[config.mk]
export PLATFORM = ihp-sg13g2
export DESIGN_NAME = uart_tx_fifo_flat
export DESIGN_NICKNAME = d
export VERILOG_FILES = /design/src/rtl/uart_tx_fifo_if.sv /design/src/rtl/uart_tx_fifo.sv /design/src/flat_wrapper.sv
export SDC_FILE = /design/constraint.sdc
export NUM_CORES = 1
export LEC_CHECK = 0
export BUFFER_PORTS_ARGS = -buffer_cell sg13g2_buf_2
export CAP_MARGIN = 30
export CORE_UTILIZATION = 40
export DETAILED_ROUTE_END_ITERATION = 8
export PLACE_DENSITY = 0.67
export SLEW_MARGIN = 20
export SYNTH_ARGS = -nofsm -noshare
export SYNTH_HDL_FRONTEND = slang
export SYNTH_SLANG_ARGS = --single-unit
[constraint.sdc]
create_clock -name clk -period 1.5 [get_ports clk]
set_input_delay 0.075 -clock clk [delete_from_list [all_inputs] [get_ports clk]]
set_output_delay 0.075 -clock clk [all_outputs]
set_load 0.05 [all_outputs]
[src/rtl/uart_tx_fifo_if.sv]
// CPU request/response and UART request signals of the TX FIFO, bundled for port hookup.
// slave is the FIFO's view; master is the CPU/UART side that surrounds it.
interface uart_tx_fifo_if;
   logic        cpu_req_valid;
   logic        cpu_req_ready;
   logic [7:0]  cpu_req_addr;
   logic        cpu_req_write;
   logic [31:0] cpu_req_data;
   logic [31:0] cpu_resp_data;
   logic        cpu_resp_valid;
   logic        cpu_resp_ready;
   logic        uart_req_valid;
   logic        uart_req_ready;
   logic [7:0]  uart_req_addr;
   logic        uart_req_write;
   logic [31:0] uart_req_data;

   modport slave (
      input  cpu_req_valid, cpu_req_addr, cpu_req_write, cpu_req_data, cpu_resp_ready,
      input  uart_req_ready,
      output cpu_req_ready, cpu_resp_data, cpu_resp_valid,
      output uart_req_valid, uart_req_addr, uart_req_write, uart_req_data
   );

   modport master (
      output cpu_req_valid, cpu_req_addr, cpu_req_write, cpu_req_data, cpu_resp_ready,
      output uart_req_ready,
      input  cpu_req_ready, cpu_resp_data, cpu_resp_valid,
      input  uart_req_valid, uart_req_addr, uart_req_write, uart_req_data
   );
endinterface

[src/rtl/uart_tx_fifo.sv]
// Byte FIFO between the CPU bus and the UART TX register, with a drain FSM and a STATUS register.
//   state   | meaning
//   S_IDLE  | no offer outstanding; leave when the FIFO holds a byte
//   S_ISSUE | head byte offered to the UART, held until accepted
//   S_GAP   | one dead cycle after acceptance so the UART's ready can fall
module uart_tx_fifo #(
   parameter int DEPTH = 16,
   parameter int PTR_W = 4
) (
   input logic           clk,
   input logic           reset,
   uart_tx_fifo_if.slave bus
);
   localparam logic [PTR_W:0] FULL_CNT  = (PTR_W + 1)'(DEPTH);
   localparam logic [31:0]    IDLE_RESP = 32'hdeadbeef;

   typedef enum logic [1:0] {
      S_IDLE  = 2'd0,
      S_ISSUE = 2'd1,
      S_GAP   = 2'd2
   } state_t;

   state_t           state;
   logic [7:0]       mem [DEPTH];
   logic [PTR_W-1:0] wr_ptr;
   logic [PTR_W-1:0] rd_ptr;
   logic [PTR_W:0]   count;
   logic             overflow;
   logic             uart_valid_q;
   logic [7:0]       uart_byte_q;
   logic             resp_valid_q;
   logic [31:0]      resp_data_q;

   logic        empty, full;
   logic        push, push_ok, pop, flush, status_rd;
   logic [31:0] status;

   assign empty     = (count == '0);
   assign full      = (count == FULL_CNT);
   assign push      = bus.cpu_req_valid & bus.cpu_req_write & (bus.cpu_req_addr == 8'h00);
   assign pop       = uart_valid_q & bus.uart_req_ready;
   // A pop in the same cycle frees the slot, so a push at full still lands.
   assign push_ok   = push & (~full | pop);
   assign flush     = bus.cpu_req_valid & bus.cpu_req_write & (bus.cpu_req_addr == 8'h0c)
                      & bus.cpu_req_data[0];
   assign status_rd = bus.cpu_req_valid & ~bus.cpu_req_write & bus.cpu_resp_ready
                      & (bus.cpu_req_addr == 8'h08);
   assign status    = (32'(count) << 8) | {29'd0, overflow, full, empty};

   assign bus.cpu_req_ready  = ~full;
   assign bus.cpu_resp_valid = resp_valid_q;
   assign bus.cpu_resp_data  = resp_data_q;
   assign bus.uart_req_valid = uart_valid_q;
   assign bus.uart_req_addr  = 8'h00;
   assign bus.uart_req_write = 1'b1;
   assign bus.uart_req_data  = {24'd0, uart_byte_q};

   always_ff @(posedge clk) begin
      if (!reset && !flush && push_ok) begin
         mem[wr_ptr] <= bus.cpu_req_data[7:0];
      end
   end

   always_ff @(posedge clk) begin
      if (reset) begin
         wr_ptr       <= '0;
         rd_ptr       <= '0;
         count        <= '0;
         overflow     <= 1'b0;
         state        <= S_IDLE;
         uart_valid_q <= 1'b0;
         uart_byte_q  <= '0;
         resp_valid_q <= 1'b0;
         resp_data_q  <= IDLE_RESP;
      end else begin
         resp_valid_q <= status_rd;
         resp_data_q  <= status_rd ? status : IDLE_RESP;
         if (flush) begin
            wr_ptr       <= '0;
            rd_ptr       <= '0;
            count        <= '0;
            overflow     <= 1'b0;
            state        <= S_IDLE;
            uart_valid_q <= 1'b0;
         end else begin
            if (push_ok) wr_ptr <= wr_ptr + 1'b1;
            if (push && !push_ok) overflow <= 1'b1;
            if (pop) rd_ptr <= rd_ptr + 1'b1;
            if (push_ok && !pop) count <= count + 1'b1;
            else if (pop && !push_ok) count <= count - 1'b1;

            unique case (state)
               S_IDLE: begin
                  if (!empty) begin
                     state        <= S_ISSUE;
                     uart_valid_q <= 1'b1;
                     uart_byte_q  <= mem[rd_ptr];
                  end
               end
               S_ISSUE: begin
                  if (bus.uart_req_ready) begin
                     state        <= S_GAP;
                     uart_valid_q <= 1'b0;
                  end
               end
               S_GAP: begin
                  state <= S_IDLE;
               end
               default: begin
                  state        <= S_IDLE;
                  uart_valid_q <= 1'b0;
               end
            endcase
         end
      end
   end
endmodule

[src/flat_wrapper.sv]
// flat-port wrapper written by rule: the top's interface ports become plain ports
module uart_tx_fifo_flat 
#(
   parameter int DEPTH = 16,
   parameter int PTR_W = 4
)
  (clk, reset, bus_cpu_req_valid, bus_cpu_req_addr, bus_cpu_req_write, bus_cpu_req_data, bus_cpu_resp_ready, bus_uart_req_ready, bus_cpu_req_ready, bus_cpu_resp_data, bus_cpu_resp_valid, bus_uart_req_valid, bus_uart_req_addr, bus_uart_req_write, bus_uart_req_data);
  uart_tx_fifo_if bus_i ();
  input logic clk;
  input logic reset;
  input wire logic [$bits(bus_i.cpu_req_valid)-1:0] bus_cpu_req_valid;
  input wire logic [$bits(bus_i.cpu_req_addr)-1:0] bus_cpu_req_addr;
  input wire logic [$bits(bus_i.cpu_req_write)-1:0] bus_cpu_req_write;
  input wire logic [$bits(bus_i.cpu_req_data)-1:0] bus_cpu_req_data;
  input wire logic [$bits(bus_i.cpu_resp_ready)-1:0] bus_cpu_resp_ready;
  input wire logic [$bits(bus_i.uart_req_ready)-1:0] bus_uart_req_ready;
  output wire logic [$bits(bus_i.cpu_req_ready)-1:0] bus_cpu_req_ready;
  output wire logic [$bits(bus_i.cpu_resp_data)-1:0] bus_cpu_resp_data;
  output wire logic [$bits(bus_i.cpu_resp_valid)-1:0] bus_cpu_resp_valid;
  output wire logic [$bits(bus_i.uart_req_valid)-1:0] bus_uart_req_valid;
  output wire logic [$bits(bus_i.uart_req_addr)-1:0] bus_uart_req_addr;
  output wire logic [$bits(bus_i.uart_req_write)-1:0] bus_uart_req_write;
  output wire logic [$bits(bus_i.uart_req_data)-1:0] bus_uart_req_data;
  assign bus_i.cpu_req_valid = bus_cpu_req_valid;
  assign bus_i.cpu_req_addr = bus_cpu_req_addr;
  assign bus_i.cpu_req_write = bus_cpu_req_write;
  assign bus_i.cpu_req_data = bus_cpu_req_data;
  assign bus_i.cpu_resp_ready = bus_cpu_resp_ready;
  assign bus_i.uart_req_ready = bus_uart_req_ready;
  assign bus_cpu_req_ready = bus_i.cpu_req_ready;
  assign bus_cpu_resp_data = bus_i.cpu_resp_data;
  assign bus_cpu_resp_valid = bus_i.cpu_resp_valid;
  assign bus_uart_req_valid = bus_i.uart_req_valid;
  assign bus_uart_req_addr = bus_i.uart_req_addr;
  assign bus_uart_req_write = bus_i.uart_req_write;
  assign bus_uart_req_data = bus_i.uart_req_data;
  uart_tx_fifo #(.DEPTH(DEPTH), .PTR_W(PTR_W)) u_core (.clk(clk), .reset(reset), .bus(bus_i));
endmodule
==> impl_metrics.py, run 1 <==
metrics = {
    "outcome": {
        "run_status": "finished, violations left",
        "violations": "max-fanout violations",
    },
    "critical_path": {
        "required_time_at_the_worst_slack_endpoint_ps": 1740,
        "critical_path_arrival_ps": 1580,
        "r2r-start": "u_core.count[3]$_SDFFE_PP0P_",
        "worstPathMaxFanout": 8,
        "start_kind": "flip-flop",
        "r2r_cells": 8,
        "endpoint_kind": "flip-flop",
        "reg2reg_to": "u_core.mem[14][7]$_DFFE_PP_",
        "setup.reg_to_reg.worst_slack_ps": 160,
        "timing.setup.critical_path_class": "reg -> reg",
    },
    "logic_synthesis": {
        "post_synth_num_cell_types": 34,
        "synth_comb_area_leader": "multiplexers",
        "yosys.area_share.simple": 0.0854,
        "synth_top_cell_by_area": "dfrbpq_1",
        "synth_top_cells_by_area": "dfrbpq_1 (55%), mux2_1 (17%), mux4_1 (8.4%)",
        "synth-seq-cells": 163,
        "yosys.area_share.xor_xnor": 0.00499,
        "synth_warnings": 1,
        "yosysSeqAreaShare": 0.549,
        "netlist_area_mm2": 0.0145,
        "synthesis.instances": 613,
        "synth.top_cell.area_share": 0.549,
        "muxShareOfSynthArea": 0.250,
        "synth-compound-area-share": 0.0273,
        "synth_area_per_cell_um2": 23.7,
    },
    "hold_path": {
        "min-delay-path-class": "in -> reg",
        "hp-start": "bus_cpu_req_addr[1]",
        "capture_endpoint_of_the_worst_hold_path": "u_core.count[3]$_SDFFE_PP0P_",
        "hold-path-cell-count": 6,
    },
    "sta": {
        "worst_hold_slack_across_all_endpoints_ps": 92.6,
        "finalSetupViolations": 0,
        "maxSlewHeadroom": 0.875,
        "setup-tns-final_ps": 0,
        "fmax_mhz": 748,
        "fin_worst_skew_ps": 9.68,
        "max_slew.worst_pin.slew_ps": 313,
        "period_minus_slack_ps": 1340,
        "rsz0062_at_grt": "false",
        "final_hold_viol_count": 0,
        "fanout_violations": 1,
        "timing.final.crit_share": 0.891,
        "slew_viol_final": 0,
    },
    "route": {
        "detailedRoute.firstIterationViolations": 160,
        "detail_route.vias_per_cell": 5.43,
        "final_antenna_net_count": 0,
        "wl_um": 25500,
        "dr_total_vias": 4927,
        "routed_wire_length_per_instance_um": 28.1,
        "drt_first_pass_iters": 4,
        "detail_route.drc_violations": 0,
    },
    "die": {
        "core_region_mm2": 0.0359,
        "tap_cells": 0,
        "io_pins": 122,
        "placementRows": 50,
        "effective_utilization_at_floorplan": 0.405,
        "dieArea_mm2": 0.0509,
        "chipHeight_um": 226,
        "die_width_um": 226,
    },
    "power_and_ir_drop": {
        "combPwrFrac": 0.088,
        "ir_drop_mv": 8.96,
        "swShare": 0.174,
        "pwr_density_cell_mw_per_mm2": 646,
        "power.total_mw": 11.6,
        "p_int_mw": 9.60,
        "switching_power_mw": 2.02,
        "clock_power_share": 0.397,
        "reported_leakage_power_nw": 1240,
        "share_seq_of_total_power": 0.515,
    },
    "finish": {
        "antenna-diode-count": 0,
        "layout.area.seq_mm2": 0.00799,
        "n_fill_cell": 1955,
        "proportion_of_layout_cells_with_a_drive_suffix_above_1": 0.169,
        "most_used_cells_in_the_layout_excluding_fill_and_tap_cells": "tiehi (164), dfrbpq_1 (163), mux2_1 (133)",
        "final_nets": 952,
        "flow.area_growth_from_synthesis_pct": 23.7,
        "design_area_mm2": 0.0180,
        "multiInputGateArea_mm2": 0.00534,
        "layout.cells.most_common": "tiehi",
    },
    "placement": {
        "gp_routability_congestion": 0.492,
        "post_placement_cell_area_mm2": 0.0163,
        "buffer_ports.inserted": 57,
        "detailed_place_hpwl_um": 18600,
    },
    "clock_tree": {
        "cts_inserted_buffers": 49,
        "clock_tree.root_cell": "buf_8",
        "worstSkewPairLatency_ps": 370,
        "cts.sinks": 163,
        "tritoncts_clock_tree": "done",
        "cts_resized": 0,
        "cts_max_path_buffers": 3,
        "clock_transition_at_the_register_clock_pins_on_the_worst_setup_and_hold_paths_after_cts_ps": 30,
        "cts_max_level": 5,
    },
    "flow_run": {
        "max_cap_viols": 0,
    },
    "global_routing": {
        "globalRoutemetal2Util": 0.164,
        "grt-ovfl-total": 0,
        "wire_length_of_the_first_global_routing_pass_um": 38600,
        "pin_count_of_the_biggest_net_entering_global_routing": 17,
        "grt_antenna_before_repair": 0,
        "grt_pass1_vias": 5399,
        "grt_use_metal3": 0.110,
        "use_metal4": 0,
        "global_route.peak_usage_layer": "Metal2",
        "groute.usage.overall": 0.0671,
    },
}
==> Yosys cell counts <==
cell	instances
buf_16	1
nand2b_1	4
a221oi_1	2
mux4_1	32
a21oi_1	9
buf_1	82
or2_1	2
buf_2	6
nor2_1	20
nor2b_1	4
nand3_1	16
and4_1	2
dfrbpq_1	163
or3_1	2
tiehi	1
nor3_1	7
nand4_1	3
a22oi_1	13
and3_1	3
nor4_2	16
buf_8	15
nand2_1	22
nor4_1	3
inv_1	11
xor2_1	3
xnor2_1	2
nand2_2	1
nor2b_2	1
mux2_1	133
nor3_2	1
o21ai_1	16
buf_4	6
and2_1	10
tielo	1
==> state kept, by name, summed over array words and instances (netlist names) <==
register                   flops
u_core.wr_ptr                  4
u_core.overflow                1
u_core.bus.cpu_resp_data       9
u_core.count                   5
u_core.mem                   128
u_core.bus.uart_req_valid      1
u_core.rd_ptr                  4
u_core.uart_byte_q             8
u_core.state                   2
u_core.bus.cpu_resp_valid      1
==> kinds of logic (layout without fill, tap and decap cells) <==
group | count (synthesis) | count (layout)
mux | 165 | 165
flops | 163 | 163
buf+inv | 121 | 214
simple gates | 117 | 117
compound gates | 40 | 40
xor+xnor | 5 | 5
other cells | 2 | 203
==> through the flow <==
stage | utilization | setup slack (ps) | cells
after floorplan | - | 121 | 814
after global placement | 0.453 | -20.8 | 842
after detailed placement | 0.453 | -38.4 | 842
after CTS | 0.499 | 49.1 | 904
after global routing | 0.501 | 8.31 | 907
final | 0.501 | 163 | 907
==> area by class of cell <==
type / instances / share of cell area
multi-input cells: 327 / 0.297
inverters: 11 / 0.00333
repair buffers: 151 / 0.0889
tie cells: 203 / 0.0819
clock buffers: 49 / 0.0837
flip-flops and latches: 163 / 0.444
clock inverters: 3 / 0.000908
==> layer usage <==
metal,part of all wire,routed length [um]
Metal2,0.53,13600
Metal3,0.46,11700
Metal4,0.0074,189
Metal5,0,0
==> worst max-delay path, stage by stage (launching register included) <==
cell	delay, ps
dfrbpq_1	200
nor4_2	50
nand3_1	50
nand3_1	110
buf_2	140
buf_2	140
nor4_2	190
buf_8	150
mux2_1	160
==> power by group through the flow <==
stage / Sequential [mW] / Clock (mW) / Combinational [mW]
global placement: 6.03 / 0 / 0.998
global route: 5.99 / 4.86 / 1.10
detailed placement: 6.03 / 0 / 0.999
floorplan: 6.06 / 0 / 0.788
finish: 5.98 / 4.61 / 1.03
CTS: 5.98 / 4.66 / 1.02
==> timing repair <==
| item | in CTS | in global routing |
|---|---|---|
| hold endpoints to repair | 36 | 0 |
| endpoints found under the setup margin | 0 | 45 |
| hold buffers | 10 | 0 |
| setup buffers | 0 | 3 |
==> worst max-delay path by stage <==
stage                                                 from                     endpoint  slack [ps]  cells past startpoint
CTS                           u_core.count[3]$_SDFFE_PP0P_  u_core.mem[10][5]$_DFFE_PP_          50                      5
detailed placement                     bus_cpu_req_addr[6]  u_core.mem[11][2]$_DFFE_PP_         -40                     10
global route                  u_core.count[3]$_SDFFE_PP0P_   u_core.mem[8][0]$_DFFE_PP_           8                      8
global placement                       bus_cpu_req_addr[6]  u_core.mem[15][6]$_DFFE_PP_         -20                     10
floorplan           u_core.bus.uart_req_valid$_SDFFE_PP0P_   u_core.mem[8][7]$_DFFE_PP_         120                      8
finish                        u_core.count[3]$_SDFFE_PP0P_  u_core.mem[14][7]$_DFFE_PP_         160                      8
No activity file was read; power rests on OpenSTA's default activity.
==> inputs of run 2 (changes only) <==
Settings changed: CAP_MARGIN 30 to unset.
Clock period 1.5 ns to 1.27 ns, I/O delays scaled along.
==> impl_metrics.py, run 2 (synthesis results as in run 1) <==
metrics = {
    "outcome": {
        "violations": "max-fanout violations",
        "run_status": "finished, violations left",
    },
    "route": {
        "detail_route.vias_per_cell": 5.38,
        "drt_first_pass_iters": 4,
        "wl_um": 24600,
        "detail_route.drc_violations": 0,
        "routed_wire_length_per_instance_um": 26.9,
        "dr_total_vias": 4925,
        "final_antenna_net_count": 0,
        "detailedRoute.firstIterationViolations": 219,
    },
    "critical_path": {
        "reg2reg_to": "u_core.mem[3][7]$_DFFE_PP_",
        "cp-endpoint": "u_core.mem[3][7]$_DFFE_PP_",
        "cp_cell_sequence": "nand2_2 -> nand3_1 -> nand3_1 -> buf_4 -> buf_2 -> nor4_2 -> buf_8 -> mux2_1",
        "worstPathMaxFanout": 8,
        "crit_path_top_delay_cell": "dfrbpq_2",
        "r2r-start": "u_core.bus.uart_req_valid$_SDFFE_PP0P_",
        "timing.setup.critical_path_class": "reg -> reg",
        "r2r_cells": 8,
        "worstSetupStartpoint": "u_core.bus.uart_req_valid$_SDFFE_PP0P_",
        "critical_path_arrival_ps": 1440,
        "start_kind": "flip-flop",
        "required_time_at_the_worst_slack_endpoint_ps": 1520,
        "critical-path-max-stage-delay_ps": 190,
        "setup.reg_to_reg.worst_slack_ps": 70,
        "crit_path_frequent_cell": "nand3_1",
        "endpoint_kind": "flip-flop",
    },
    "sta": {
        "max_slew.worst_pin.slew_ps": 354,
        "setup-tns-final_ps": 0,
        "slew_viol_final": 0,
        "final_hold_viol_count": 0,
        "fmax_mhz": 835,
        "maxSlewHeadroom": 0.859,
        "worst_hold_slack_across_all_endpoints_ps": 45.6,
        "timing.final.crit_share": 0.943,
        "fanout_violations": 1,
        "finalSetupViolations": 0,
        "fin_worst_skew_ps": 6.66,
        "period_minus_slack_ps": 1200,
    },
    "global_routing": {
        "grt_antenna_before_repair": 0,
        "groute.usage.overall": 0.0651,
        "globalRoutemetal2Util": 0.160,
        "grt_use_metal3": 0.106,
        "grt-ovfl-total": 0,
        "wire_length_of_the_first_global_routing_pass_um": 37900,
        "grt_pass1_vias": 5537,
        "global_route.peak_usage_layer": "Metal2",
        "pin_count_of_the_biggest_net_entering_global_routing": 17,
        "use_metal4": 0,
    },
    "power_and_ir_drop": {
        "reported_leakage_power_nw": 1240,
        "power.total_mw": 13.8,
        "ir_drop_mv": 10.8,
        "pwr_density_cell_mw_per_mm2": 757,
    },
    "die": {
        "core_region_mm2": 0.0359,
        "tap_cells": 0,
        "chipHeight_um": 226,
        "effective_utilization_at_floorplan": 0.405,
        "io_pins": 122,
        "placementRows": 50,
        "die_width_um": 226,
        "dieArea_mm2": 0.0509,
    },
    "finish": {
        "flow.area_growth_from_synthesis_pct": 25.6,
        "stdcell_count": 915,
        "largest_register": "u_core.mem",
        "proportion_of_layout_cells_with_a_drive_suffix_above_1": 0.188,
        "final_nets": 960,
        "layout.cells.most_common": "tiehi",
        "n_fill_cell": 1883,
        "most_used_cells_in_the_layout_excluding_fill_and_tap_cells": "tiehi (164), dfrbpq_1 (159), mux2_1 (133)",
        "largest_register_ffs": 128,
        "antenna-diode-count": 0,
    },
    "placement": {
        "detailed_place_hpwl_um": 18400,
        "buffer_ports.inserted": 57,
        "place_inst": 848,
        "gp_routability_congestion": 0.497,
    },
    "clock_tree": {
        "worstSkewPairLatency_ps": 370,
        "tritoncts_clock_tree": "done",
        "cts.sinks": 163,
        "clock_transition_at_the_register_clock_pins_on_the_worst_setup_and_hold_paths_after_cts_ps": 30,
        "cts_max_level": 5,
        "cts_max_path_buffers": 3,
        "cts_inserted_buffers": 49,
        "clock_tree.root_cell": "buf_8",
    },
    "flow_run": {
        "max_cap_viols": 0,
    },
    "hold_path": {
        "min-delay-path-class": "in -> reg",
    },
}
## run 2: changes by cell type in the layout (fill, tap and decap cells not counted)
cell	before	now
nand2_1	22	19
a21oi_1	9	8
buf_8	50	57
buf_1	56	52
dfrbpq_1	163	159
buf_16	16	17
buf_4	2	7
dfrbpq_2	0	4
nand2_2	1	4
buf_2	66	64
dlygate4sd3_1	10	11
a21oi_2	0	1
## run 2: worst min-delay path by stage
stage,start,to,slack (ps),depth (start not counted)
floorplan,bus_cpu_req_write,u_core.bus.cpu_resp_valid$_SDFF_PP0_,160,1
global placement,bus_uart_req_ready,u_core.state[1]$_SDFFE_PP0P_,270,3
detailed placement,u_core.uart_byte_q[3]$_SDFFE_PP0P_,u_core.uart_byte_q[3]$_SDFFE_PP0P_,280,2
CTS,bus_cpu_resp_ready,u_core.bus.cpu_resp_data[0]$_SDFF_PP1_,10,5
global route,bus_cpu_resp_ready,u_core.bus.cpu_resp_data[0]$_SDFF_PP1_,50,5
finish,bus_cpu_resp_ready,u_core.bus.cpu_resp_data[0]$_SDFF_PP1_,50,5
## run 2: through the flow
step / utilization / setup slack (ps) / area [um2]
floorplan: - / 41.9 / 16000
global placement: 0.458 / -41.6 / 16400
detailed placement: 0.458 / -57.4 / 16500
CTS: 0.506 / 5.91 / 18200
global route: 0.508 / -4.74 / 18300
finish: 0.508 / 72.5 / 18300
## run 2: cell type report
type                    count  area [um2]  area share
clock buffers              49        1500      0.0824
flip-flops and latches    163        7990       0.438
tie cells                 203        1470      0.0807
multi-input cells         327        5360       0.294
repair buffers            159        1850       0.101
inverters                  11        59.9     0.00328
clock inverters             3        16.3    0.000894
## run 2: metal layers
metal / routed length (um) / share of wire / up-vias
Metal1: - / - / 2700
Metal2: 13400 / 0.54 / 2192
Metal3: 11100 / 0.45 / 33
Metal4: 109 / 0.0044 / 0
Metal5: 0 / 0 / -
## run 2: what timing repair did
action                     CTS  global route
gates resized for setup      4             8
hold endpoints to repair    40             0
pin swaps                    1             4
setup buffers                0             4
setup endpoints to repair    4           116
hold buffers                11             0
## run 2: critical path: cells and delay by family (launching register included)
| family | cells | cell delay (ps) |
|---|---|---|
| buffers and inverters | 3 | 360 |
| DFF | 1 | 190 |
| muxes | 1 | 170 |
| and+or+nand+nor | 4 | 350 |
## run 2: power breakdown
group	internal [mW]	switching, mW
clock	3.74	1.69
combinational	0.643	0.659
sequential	7.04	0.0410
total	11.4	2.39
==> inputs of run 3 (changes only) <==
Settings changed: CORE_MARGIN set to 30.
==> impl_metrics.py, run 3 (synthesis results as in run 1) <==
metrics = {
    "clock_tree": {
        "clock_transition_at_the_register_clock_pins_on_the_worst_setup_and_hold_paths_after_cts_ps": 30,
        "cts.sinks": 163,
        "worstSkewPairLatency_ps": 370,
        "cts_max_path_buffers": 3,
        "cts_max_level": 5,
        "cts_inserted_buffers": 49,
        "clock_tree.root_cell": "buf_8",
        "tritoncts_clock_tree": "done",
    },
    "power_and_ir_drop": {
        "reported_leakage_power_nw": 1230,
        "p_int_mw": 11.4,
        "pwr_density_cell_mw_per_mm2": 749,
        "swShare": 0.173,
        "switching_power_mw": 2.39,
        "share_seq_of_total_power": 0.515,
        "power.total_mw": 13.8,
        "ir_drop_mv": 10.9,
        "combPwrFrac": 0.090,
        "clock_power_share": 0.395,
    },
    "finish": {
        "largest_register": "u_core.mem",
        "antenna-diode-count": 0,
        "design_area_mm2": 0.0184,
        "layout.cells.most_common": "tiehi",
        "final_nets": 975,
        "largest_register_ffs": 128,
        "most_used_cells_in_the_layout_excluding_fill_and_tap_cells": "tiehi (164), dfrbpq_1 (158), mux2_1 (133)",
        "proportion_of_layout_cells_with_a_drive_suffix_above_1": 0.189,
        "flow.area_growth_from_synthesis_pct": 26.4,
    },
    "route": {
        "detail_route.vias_per_cell": 5.42,
        "dr_total_vias": 5037,
        "metal2_length_um": 13200,
        "detail_route.drc_violations": 0,
        "routed_wire_length_per_instance_um": 28.3,
        "dr_wl_metal3_um": 12800,
        "final_antenna_net_count": 0,
        "drt_first_pass_iters": 4,
        "detailroute.wirelength.metal4_um": 232,
        "wl_um": 26300,
        "detailedRoute.firstIterationViolations": 185,
    },
    "global_routing": {
        "wire_length_of_the_first_global_routing_pass_um": 39900,
        "grt_antenna_before_repair": 0,
        "pin_count_of_the_biggest_net_entering_global_routing": 17,
        "grt_use_metal3": 0.0972,
        "global_route.peak_usage_layer": "Metal2",
        "use_metal4": 0.000833,
        "grt-ovfl-total": 0,
        "grt_pass1_vias": 5532,
        "globalRoutemetal2Util": 0.130,
        "groute.usage.overall": 0.0562,
    },
    "sta": {
        "timing.final.crit_share": 0.977,
        "final_hold_viol_count": 0,
        "fmax_mhz": 806,
        "slew_viol_final": 0,
        "max_slew.worst_pin.slew_ps": 303,
        "fin_worst_skew_ps": 10.3,
        "finalSetupViolations": 0,
        "period_minus_slack_ps": 1240,
        "rsz0062_at_grt": "true",
        "worst_hold_slack_across_all_endpoints_ps": 46.0,
        "fanout_violations": 1,
        "maxSlewHeadroom": 0.879,
    },
    "placement": {
        "post_placement_cell_area_mm2": 0.0164,
        "buffer_ports.inserted": 57,
        "gp_routability_congestion": 0.568,
        "detailed_place_hpwl_um": 19900,
    },
    "die": {
        "dieArea_mm2": 0.0628,
        "chipHeight_um": 251,
        "core_region_mm2": 0.0359,
        "die_width_um": 251,
        "tap_cells": 0,
        "io_pins": 122,
        "placementRows": 50,
        "effective_utilization_at_floorplan": 0.405,
    },
    "flow_run": {
        "max_cap_viols": 0,
    },
    "critical_path": {
        "timing.setup.critical_path_class": "in -> reg",
        "worstPathMaxFanout": 6,
        "required_time_at_the_worst_slack_endpoint_ps": 1520,
        "start_kind": "primary input",
        "endpoint_kind": "flip-flop",
        "critical_path_arrival_ps": 1490,
    },
    "outcome": {
        "violations": "max-fanout violations",
        "run_status": "finished, violations left",
    },
    "hold_path": {
        "min-delay-path-class": "in -> reg",
    },
}
run 3: what timing repair did:
action | CTS | global route
pin swaps | 10 | 9
gates resized for setup | 4 | 18
setup endpoints to repair | 114 | 128
cloned | 0 | 0
setup buffers | 5 | 2
hold buffers | 10 | 0
endpoints found under the hold margin | 24 | 0
run 3: worst max-delay path, stage by stage:
cell	delay [ps]
dlygate4sd3_1	360
buf_2	80
inv_1	40
o21ai_1	90
buf_8	120
buf_2	100
buf_4	110
nor4_2	150
buf_1	110
buf_2	90
mux2_1	170
run 3: final cells by class:
class	instances	area, um2
Clock buffer	49	1500
Clock inverter	3	16.3
Fill cell	1908	17600
Inverter	11	59.9
Multi-Input combinational cell	327	5370
Sequential cell	163	7990
Tie cell	203	1470
Timing Repair Buffer	174	1950
run 3: power groups by stage:
stage          clock network, mW  registers, mW  logic [mW]
5_1_grt                     5.70           7.09        1.34
2_1_floorplan                  0           7.16       0.931
3_3_place_gp                   0           7.14        1.19
3_5_place_dp                   0           7.14        1.20
4_1_cts                     5.47           7.09        1.22
6_report                    5.43           7.09        1.24
run 3: final timing paths:
kind | from | endpoint | slack [ps] | depth (start not counted)
worst min-delay path | bus_cpu_resp_ready | u_core.bus.cpu_resp_data[0]$_SDFF_PP1_ | 50 | 5
worst max register to register | u_core.count[0]$_SDFFE_PP0P_ | u_core.mem[2][7]$_DFFE_PP_ | 70 | 9
worst max-delay path | reset | u_core.mem[11][7]$_DFFE_PP_ | 30 | 11
worst min register to register | u_core.uart_byte_q[7]$_SDFFE_PP0P_ | u_core.uart_byte_q[7]$_SDFFE_PP0P_ | 280 | 2
run 3: routing by layer:
metal	up-vias	part of all wire
Metal5	-	0.00011
Metal3	51	0.49
Metal1	2731	-
Metal2	2251	0.50
Metal4	4	0.0088
run 3: per-stage QoR:
stage / TNS, ps / util / worst slack, ps / instances
after detailed placement: -21780 / 0.458 / -285 / 861
after CTS: 0 / 0.508 / 1.13 / 928
after floorplan: 0 / - / 41.9 / 814
final: 0 / 0.511 / 28.7 / 930
after global placement: -19360 / 0.458 / -250 / 860
after global routing: -116 / 0.511 / -27.6 / 930
